<file path="config.mk">
export PLATFORM = ihp-sg13g2
export DESIGN_NAME = lh_sweep_timestamper_flat
export DESIGN_NICKNAME = d
export VERILOG_FILES = /design/src/rtl/lh_sweep_timestamper_if.sv /design/src/rtl/lh_sweep_timestamper.sv /design/src/flat_wrapper.sv
export SDC_FILE = /design/constraint.sdc
export NUM_CORES = 2
export LEC_CHECK = 0
export BUFFER_PORTS_ARGS = -buffer_cell sg13g2_buf_2
export CELL_PAD_IN_SITES_DETAIL_PLACEMENT = 0
export CELL_PAD_IN_SITES_GLOBAL_PLACEMENT = 1
export CORE_MARGIN = 20
export CORE_UTILIZATION = 52
export DETAILED_ROUTE_END_ITERATION = 8
export MAX_ROUTING_LAYER = Metal4
export PLACE_DENSITY = 0.82
export SYNTH_ARGS = -nofsm -noshare
export SYNTH_HDL_FRONTEND = slang
export SYNTH_SLANG_ARGS = --single-unit
</file>
<file path="constraint.sdc">
create_clock -name i_clk -period 4.15 [get_ports i_clk]
set_input_delay 0.415 -clock i_clk [delete_from_list [all_inputs] [get_ports i_clk]]
set_output_delay 0.415 -clock i_clk [all_outputs]
set_load 0.05 [all_outputs]
</file>
<file path="src/rtl/lh_sweep_timestamper_if.sv">
// Hit-record stream between the sweep timestamper and the SPI packer.
// First-word-fall-through: data is valid whenever valid is high; a word pops on valid && ready.
interface lh_sweep_timestamper_if;
  logic [31:0] data;
  logic        valid;
  logic        ready;

  modport master (output data, output valid, input ready);
  modport slave  (input data, input valid, output ready);
endinterface

</file>
<file path="src/rtl/lh_sweep_timestamper.sv">
// Multi-sensor Lighthouse front end: measures envelope pulses, decodes syncs and queues
// 32-bit sweep-hit records timestamped against the last non-skip sync.
module lh_sweep_timestamper #(
  parameter int unsigned NUM_SENSORS    = 5,
  parameter int unsigned SYNC_BASE      = 3000,
  parameter int unsigned SYNC_STEP      = 500,
  parameter int unsigned WIDTH_SHIFT    = 2,
  parameter int unsigned TIMEOUT_CYCLES = 480000,
  parameter int unsigned DEPTH          = 16
) (
  input  logic                   i_clk,
  input  logic                   i_reset,
  input  logic [NUM_SENSORS-1:0] i_lh_sensor,
  lh_sweep_timestamper_if.master o_rec,
  output logic [3:0]             o_last_sync,
  output logic                   o_synced,
  output logic                   o_overflow,
  input  logic                   i_clear_overflow
);

  localparam int unsigned SyncMin     = SYNC_BASE - SYNC_STEP;
  localparam int unsigned SyncLim2    = 2 * SYNC_BASE + 15 * SYNC_STEP;
  localparam int unsigned MergeCycles = 2 * SYNC_BASE;
  localparam int unsigned MergeW      = $clog2(MergeCycles + 1);
  localparam int unsigned TimeoutW    = $clog2(TIMEOUT_CYCLES + 1);
  localparam int unsigned StationWin  = 24000;
  localparam int unsigned AddrW       = $clog2(DEPTH);
  localparam logic [13:0] WidthMax    = 14'h3FFF;

  typedef enum logic [1:0] {StWaitHigh, StHigh, StLow} sens_st_e;

  logic [NUM_SENSORS-1:0] r_meta, r_sync;
  sens_st_e               r_st        [NUM_SENSORS];
  logic [18:0]            r_start     [NUM_SENSORS];
  logic [13:0]            r_width     [NUM_SENSORS];
  logic [NUM_SENSORS-1:0] r_evt_v;
  logic [18:0]            r_evt_start [NUM_SENSORS];
  logic [13:0]            r_evt_width [NUM_SENSORS];
  logic [18:0]            r_timer;

  logic [MergeW-1:0]      r_merge_cnt;
  logic [18:0]            r_prev_start;
  logic                   r_have_prev;
  logic [3:0]             r_last_sync;
  logic [18:0]            r_ref_start;
  logic                   r_ref_axis, r_ref_station;
  logic                   r_synced;
  logic [TimeoutW-1:0]    r_to_cnt;

  logic [NUM_SENSORS-1:0] r_slot_v;
  logic [31:0]            r_slot [NUM_SENSORS];
  logic                   r_overflow;

  logic [31:0]            r_mem [DEPTH];
  logic [AddrW:0]         r_wr_ptr, r_rd_ptr;

  logic [NUM_SENSORS-1:0] w_is_hit, w_is_sync, w_new, w_collide, w_gnt;
  logic [31:0]            w_rec [NUM_SENSORS];
  logic                   w_sync_hit, w_accept, w_station;
  logic [18:0]            w_sync_start;
  logic [13:0]            w_sync_w;
  logic [2:0]             w_code;
  logic [31:0]            w_grant_data;
  logic                   w_grant_v, w_empty, w_full, w_pop, w_push, w_drop_full;

  // Sync code n: largest k with 2w >= 2*BASE + (2k-1)*STEP, i.e. half-step thresholds.
  function automatic logic [2:0] sync_code(input logic [13:0] w);
    logic [2:0] n;
    n = '0;
    for (int k = 1; k < 8; k++) begin
      if (2 * int'(w) >= 2 * int'(SYNC_BASE) + (2 * k - 1) * int'(SYNC_STEP)) n = 3'(k);
    end
    return n;
  endfunction

  // Synchronisers, per-sensor pulse FSMs and the free-running timer.
  always_ff @(posedge i_clk) begin
    if (i_reset) begin
      r_meta  <= '0;
      r_sync  <= '0;
      r_evt_v <= '0;
      r_timer <= '0;
      for (int i = 0; i < int'(NUM_SENSORS); i++) begin
        r_st[i]        <= StWaitHigh;
        r_start[i]     <= '0;
        r_width[i]     <= '0;
        r_evt_start[i] <= '0;
        r_evt_width[i] <= '0;
      end
    end else begin
      r_meta  <= i_lh_sensor;
      r_sync  <= r_meta;
      r_evt_v <= '0;
      r_timer <= r_timer + 19'd1;
      for (int i = 0; i < int'(NUM_SENSORS); i++) begin
        case (r_st[i])
          StWaitHigh: if (r_sync[i]) r_st[i] <= StHigh;
          StHigh: begin
            if (!r_sync[i]) begin
              r_st[i]    <= StLow;
              r_start[i] <= r_timer;
              r_width[i] <= 14'd1;
            end
          end
          StLow: begin
            if (r_sync[i]) begin
              r_st[i]        <= StHigh;
              r_evt_v[i]     <= 1'b1;
              r_evt_start[i] <= r_start[i];
              r_evt_width[i] <= r_width[i];
            end else if (r_width[i] != WidthMax) begin
              r_width[i] <= r_width[i] + 14'd1;
            end
          end
          default: r_st[i] <= StWaitHigh;
        endcase
      end
    end
  end

  // Classification, record formatting and lowest-index selection.
  always_comb begin
    w_is_hit     = '0;
    w_is_sync    = '0;
    w_new        = '0;
    w_collide    = '0;
    w_gnt        = '0;
    w_sync_hit   = 1'b0;
    w_sync_start = '0;
    w_sync_w     = '0;
    w_grant_data = '0;
    for (int i = 0; i < int'(NUM_SENSORS); i++) begin
      logic [18:0]    ts;
      logic [13:0]    sh;
      logic [7:0]     wf;
      int unsigned    w;
      w            = 32'(r_evt_width[i]);
      w_is_hit[i]  = r_evt_v[i] && (w < SyncMin);
      w_is_sync[i] = r_evt_v[i] && (w >= SyncMin) && (2 * w < SyncLim2);
      ts           = r_evt_start[i] - r_ref_start + 19'(r_evt_width[i] >> 1);
      sh           = r_evt_width[i] >> WIDTH_SHIFT;
      wf           = (sh > 14'd255) ? 8'hFF : sh[7:0];
      w_rec[i]     = {3'(i), r_ref_station, r_ref_axis, ts, wf};
      w_new[i]     = w_is_hit[i] && r_synced;
      w_collide[i] = w_new[i] && r_slot_v[i];
    end
    for (int i = int'(NUM_SENSORS) - 1; i >= 0; i--) begin
      if (w_is_sync[i]) begin
        w_sync_hit   = 1'b1;
        w_sync_start = r_evt_start[i];
        w_sync_w     = r_evt_width[i];
      end
    end
    for (int i = int'(NUM_SENSORS) - 1; i >= 0; i--) begin
      if (r_slot_v[i] || w_new[i]) begin
        w_gnt        = '0;
        w_gnt[i]     = 1'b1;
        w_grant_data = r_slot_v[i] ? r_slot[i] : w_rec[i];
      end
    end
  end

  assign w_accept    = w_sync_hit && (r_merge_cnt == '0);
  assign w_code      = sync_code(w_sync_w);
  assign w_station   = r_have_prev && ((w_sync_start - r_prev_start) < 19'(StationWin));
  assign w_grant_v   = |w_gnt;
  assign w_empty     = (r_wr_ptr == r_rd_ptr);
  assign w_full      = (r_wr_ptr[AddrW] != r_rd_ptr[AddrW]) &&
                       (r_wr_ptr[AddrW-1:0] == r_rd_ptr[AddrW-1:0]);
  assign w_pop       = !w_empty && o_rec.ready;
  // A full FIFO still accepts a write when the same cycle pops.
  assign w_push      = w_grant_v && (!w_full || w_pop);
  assign w_drop_full = w_grant_v && !w_push;

  always_ff @(posedge i_clk) begin
    if (i_reset) begin
      r_merge_cnt   <= '0;
      r_prev_start  <= '0;
      r_have_prev   <= 1'b0;
      r_last_sync   <= '0;
      r_ref_start   <= '0;
      r_ref_axis    <= 1'b0;
      r_ref_station <= 1'b0;
      r_synced      <= 1'b0;
      r_to_cnt      <= '0;
      r_slot_v      <= '0;
      r_overflow    <= 1'b0;
      r_wr_ptr      <= '0;
      r_rd_ptr      <= '0;
      for (int i = 0; i < int'(NUM_SENSORS); i++) r_slot[i] <= '0;
    end else begin
      if (w_accept) begin
        r_merge_cnt  <= MergeW'(MergeCycles);
        r_prev_start <= w_sync_start;
        r_have_prev  <= 1'b1;
        r_last_sync  <= {w_station, w_code};
      end else if (r_merge_cnt != '0) begin
        r_merge_cnt <= r_merge_cnt - MergeW'(1);
      end

      if (w_accept && !w_code[2]) begin
        r_ref_start   <= w_sync_start;
        r_ref_axis    <= w_code[0];
        r_ref_station <= w_station;
        r_synced      <= 1'b1;
        r_to_cnt      <= '0;
      end else if (r_synced) begin
        if (r_to_cnt == TimeoutW'(TIMEOUT_CYCLES - 1)) begin
          r_synced <= 1'b0;
          r_to_cnt <= '0;
        end else begin
          r_to_cnt <= r_to_cnt + TimeoutW'(1);
        end
      end

      // A new hit only parks in its slot when it was not written straight through.
      for (int i = 0; i < int'(NUM_SENSORS); i++) begin
        if (w_gnt[i]) begin
          r_slot_v[i] <= 1'b0;
        end else if (!r_slot_v[i] && w_new[i]) begin
          r_slot_v[i] <= 1'b1;
          r_slot[i]   <= w_rec[i];
        end
      end

      if ((|w_collide) || w_drop_full) r_overflow <= 1'b1;
      else if (i_clear_overflow)       r_overflow <= 1'b0;

      if (w_push) r_wr_ptr <= r_wr_ptr + 1'b1;
      if (w_pop)  r_rd_ptr <= r_rd_ptr + 1'b1;
    end
  end

  always_ff @(posedge i_clk) begin
    if (w_push) r_mem[r_wr_ptr[AddrW-1:0]] <= w_grant_data;
  end

  assign o_rec.valid = !w_empty;
  assign o_rec.data  = w_empty ? 32'd0 : r_mem[r_rd_ptr[AddrW-1:0]];
  assign o_last_sync = r_last_sync;
  assign o_synced    = r_synced;
  assign o_overflow  = r_overflow;

endmodule

</file>
<file path="src/flat_wrapper.sv">
// flat-port wrapper written by rule: the top's interface ports become plain ports
module lh_sweep_timestamper_flat 
#(
  parameter int unsigned NUM_SENSORS    = 5,
  parameter int unsigned SYNC_BASE      = 3000,
  parameter int unsigned SYNC_STEP      = 500,
  parameter int unsigned WIDTH_SHIFT    = 2,
  parameter int unsigned TIMEOUT_CYCLES = 480000,
  parameter int unsigned DEPTH          = 16
)
  (i_clk, i_reset, i_lh_sensor, o_last_sync, o_synced, o_overflow, i_clear_overflow, o_rec_data, o_rec_valid, o_rec_ready);
  lh_sweep_timestamper_if o_rec_i ();
  input  logic i_clk;
  input  logic i_reset;
  input  logic [NUM_SENSORS-1:0] i_lh_sensor;
  output logic [3:0] o_last_sync;
  output logic o_synced;
  output logic o_overflow;
  input  logic i_clear_overflow;
  output wire logic [$bits(o_rec_i.data)-1:0] o_rec_data;
  output wire logic [$bits(o_rec_i.valid)-1:0] o_rec_valid;
  input wire logic [$bits(o_rec_i.ready)-1:0] o_rec_ready;
  assign o_rec_data = o_rec_i.data;
  assign o_rec_valid = o_rec_i.valid;
  assign o_rec_i.ready = o_rec_ready;
  lh_sweep_timestamper #(.NUM_SENSORS(NUM_SENSORS), .SYNC_BASE(SYNC_BASE), .SYNC_STEP(SYNC_STEP), .WIDTH_SHIFT(WIDTH_SHIFT), .TIMEOUT_CYCLES(TIMEOUT_CYCLES), .DEPTH(DEPTH)) u_core (.i_clk(i_clk), .i_reset(i_reset), .i_lh_sensor(i_lh_sensor), .o_rec(o_rec_i), .o_last_sync(o_last_sync), .o_synced(o_synced), .o_overflow(o_overflow), .i_clear_overflow(i_clear_overflow));
endmodule
</file>
==> flow_summary.toml <==
[status]
status = "complete, but fails checks"
violations = "max-fanout violations"

[routing]
drtIter0Drc = 3388
avgViaCountPerCell = 6.35
vias = 53300
first_pass_iters = 5
antenna_left = 0
drc = 0
routedWlPerCell_um = 31.7
drt-total-wl_um = 266000

[worst_hold_path]
min_path_cells = 2
hold_path_startpoint = "i_lh_sensor[0]"
min_path_type = "in2reg"
min_to = "u_core.r_meta[0]"

[floorplanning]
rows = 126
die_w_um = 520
start_util_pct = 52.4
design.core.area_um2 = 228000
tap_cells = 0
dieArea_um2 = 270000
io_pins = 48
die_h_um = 520

[worst_setup_path]
cp_common_cell = "buf_2"
crit_fanout = 8
slowest_stage = "nand4_1"
worst-path-buf-inv = 7
worstSetupStartpoint = "u_core.r_evt_width[0][15]"
cpPeakStageDelay_ns = 0.27
regToRegStartpoint = "u_core.r_evt_width[0][15]"
cp.depth = 25
cp.arrival_ns = 4.24
critPathCaptureType = "flop"
reg2reg_depth = 25
critPathKind = "reg2reg"
r2r_end = "u_core.r_mem[4][24]"
cp-start-kind = "flop"
cp_top_family = "simple AND/OR/NAND/NOR gates"
r2r_slack_ns = 0.21
critPathRequiredTime_ns = 4.45

[clocking]
numCtsBuffers = 190
htree_levels = 5
ctsRootBufferMaster = "buf_16"
insertion_delay_ns = 0.43
cts_hold_buf = 0
ctsLongestPathBuffers = 4
clock-sinks = 1128
path_clk_slew_ns = 0.03
cts_tree = "built"

[place]
gp_congestion = 0.684
placedCellCount = 8142
io_buffers = 47
dp_hpwl_um = 212000

[final_layout]
num-nets-final = 8396
syn2layout_area_growth_pct = 13.0
drive_gt1_share_pct = 4.45
layout.cells.most_common = "tiehi"
fin_cells = 8398
final_core_utilization_pct = 59.2
final_cell_mix = "1,128 x tiehi, 1,122 x dfrbpq_1, 910 x o21ai_1, 873 x nand2_1, 670 x buf_1"
antenna_cells = 0

[global_routing]
grt_max_degree = 17
grt_pass1_vias = 52900
grt_pass1_wl_um = 393000
grt_antenna_before_repair = 2
gr-total-overflow = 0
grt_usage_pct = 17.0

[sta]
slew_violations = 0
max_clock_freq_mhz = 254
period_share_pct = 95.0
tightestPinTransition_ns = 1.02
skew_ns = 0.0185
max_slew_margin_pct = 59.4
hold_viol_final = 0
fin_crit_ns = 3.94
setup_violations = 0
fanout_violations = 1

[yosys]
ys_types = 43
ys_seq_area_share_pct = 46.2
ys_ff_latch = 1128
synth.avg_cell_area_um2 = 16.6
syn_inst = 7188
synthFlopType = "dfrbpq_1"
synth_warnings = 1
synth_area_um2 = 120000

[pwr]
power_density_nw_per_um2 = 200
ir_drop_mv = 8.85
total_leakage_power_nw = 6570

[flow_run]
max-cap-violations = 0
where the power goes:
part           internal, mW  total, mW  switching [mW]
registers              15.0       15.2           0.106
logic                 0.561       1.29           0.724
clock network          7.11       10.6            3.49
total                  22.7       27.0            4.32
per-layer routing:
| layer | wire (um) | part of all wire, % | up-vias | track usage (%) |
|---|---|---|---|---|
| Metal1 | - | - | 26700 | - |
| Metal2 | 132000 | 50 | 24800 | 29.4 |
| Metal3 | 117000 | 44 | 1790 | 19.7 |
| Metal4 | 17400 | 6.5 | 0 | 1.36 |
| Metal5 | 0 | 0 | - | - |
how the worst max path moves through the flow:
stage | slack (ns) | end
2_1_floorplan | 0.89 | u_core.r_mem[10][23]
3_3_place_gp | 0.02 | u_core.r_mem[5][24]
3_5_place_dp | -0.07 | u_core.r_mem[4][24]
4_1_cts | 0.07 | u_core.r_mem[4][24]
5_1_grt | -0.03 | u_core.r_mem[9][24]
6_report | 0.21 | u_core.r_mem[4][24]
flip-flops by register name (all words and copies together) (netlist names), 4 cells and up, named ones only:
register / count
u_core.r_merge_cnt: 13
u_core.r_st: 10
u_core.r_evt_start: 95
u_core.r_wr_ptr: 5
u_core.r_rd_ptr: 5
u_core.r_slot_v: 5
u_core.r_evt_v: 5
u_core.r_prev_start: 19
u_core.o_last_sync: 4
u_core.r_slot: 149
u_core.r_mem: 512
u_core.r_width: 70
u_core.r_evt_width: 65
u_core.r_to_cnt: 19
u_core.r_ref_start: 19
u_core.r_start: 95
u_core.r_meta: 5
u_core.r_sync: 5
u_core.r_timer: 19
through the flow:
| step | setup WS [ns] | instance area, um2 | hold WS, ns | power, mW | TNS [ns] |
|---|---|---|---|---|---|
| after floorplan | 0.888 | 128000 | 0.246 | 16.2 | 0 |
| after global placement | 0.0217 | 126000 | 0.252 | 16.5 | 0 |
| after detailed placement | -0.0662 | 126000 | 0.256 | 16.5 | -0.538 |
| after CTS | 0.0715 | 135000 | 0.0127 | 27.1 | 0 |
| after global routing | -0.0272 | 135000 | 0.00777 | 27.6 | -0.128 |
| final | 0.208 | 135000 | 0.146 | 27.0 | 0 |
worst reg2reg max path, stage delays in order (launching register included):
cell	delay [ns]
dfrbpq_1	0.23
buf_1	0.13
or2_1	0.12
a22oi_1	0.08
a21oi_1	0.12
a221oi_1	0.16
nand3_1	0.13
buf_4	0.11
a221oi_1	0.14
buf_2	0.14
a21o_1	0.13
nand4_1	0.18
and4_1	0.16
or3_1	0.17
a221oi_1	0.16
buf_2	0.13
o21ai_1	0.07
and4_2	0.15
buf_2	0.13
a22oi_1	0.17
mux2_1	0.20
o21ai_1	0.12
nand4_1	0.27
buf_4	0.17
buf_2	0.12
mux2_1	0.13
repair_timing:
| action | 4_1_cts | 5_1_grt |
|---|---|---|
| pin swaps | 2 | 38 |
| gates resized for setup | 1 | 20 |
| endpoints found under the setup margin | 12 | 145 |
| setup buffers | 2 | 52 |
cell usage after synthesis (38+ instances only):
| cell | number | area (um2) |
|---|---|---|
| dfrbpq_1 | 1128 | 55300 |
| xnor2_1 | 293 | 4250 |
| buf_1 | 727 | 5280 |
| a22oi_1 | 94 | 1020 |
| buf_4 | 52 | 755 |
| a21oi_1 | 299 | 2710 |
| nand3_1 | 177 | 1610 |
| mux2_1 | 492 | 8930 |
| inv_1 | 216 | 1180 |
| nand2_1 | 873 | 6340 |
| nor3_1 | 147 | 1330 |
| nor2b_1 | 145 | 1320 |
| a21o_1 | 62 | 787 |
| buf_8 | 38 | 896 |
| and2_1 | 130 | 1180 |
| or2_1 | 76 | 689 |
| nor2_1 | 493 | 3580 |
| buf_2 | 104 | 943 |
| a221oi_1 | 136 | 1970 |
| nand2b_1 | 126 | 1140 |
| nand4_1 | 42 | 457 |
| nand3b_1 | 83 | 1050 |
| o21ai_1 | 910 | 8260 |
| mux4_1 | 160 | 6100 |
| xor2_1 | 58 | 842 |
cells by family after synthesis:
logic type	count (synthesis)	synth area share (%)
AOI/OAI and AO/OA	1507	12.4
other	2	0.0121
xor gates and xnor gates	351	4.26
muxes	652	12.6
buffers and inverters	1146	7.76
and+or+nand+nor	2402	16.8
DFF	1128	46.2
cell type report:
class                           instances  area [um2]
Tie cell                             1129        8190
Inverter                              219        1200
Multi-Input combinational cell       4912       55100
Fill cell                           11800       93100
Timing Repair Buffer                  807        6230
Clock buffer                          203        9210
Sequential cell                      1128       55300
Power figures use the tool's default switching activity.
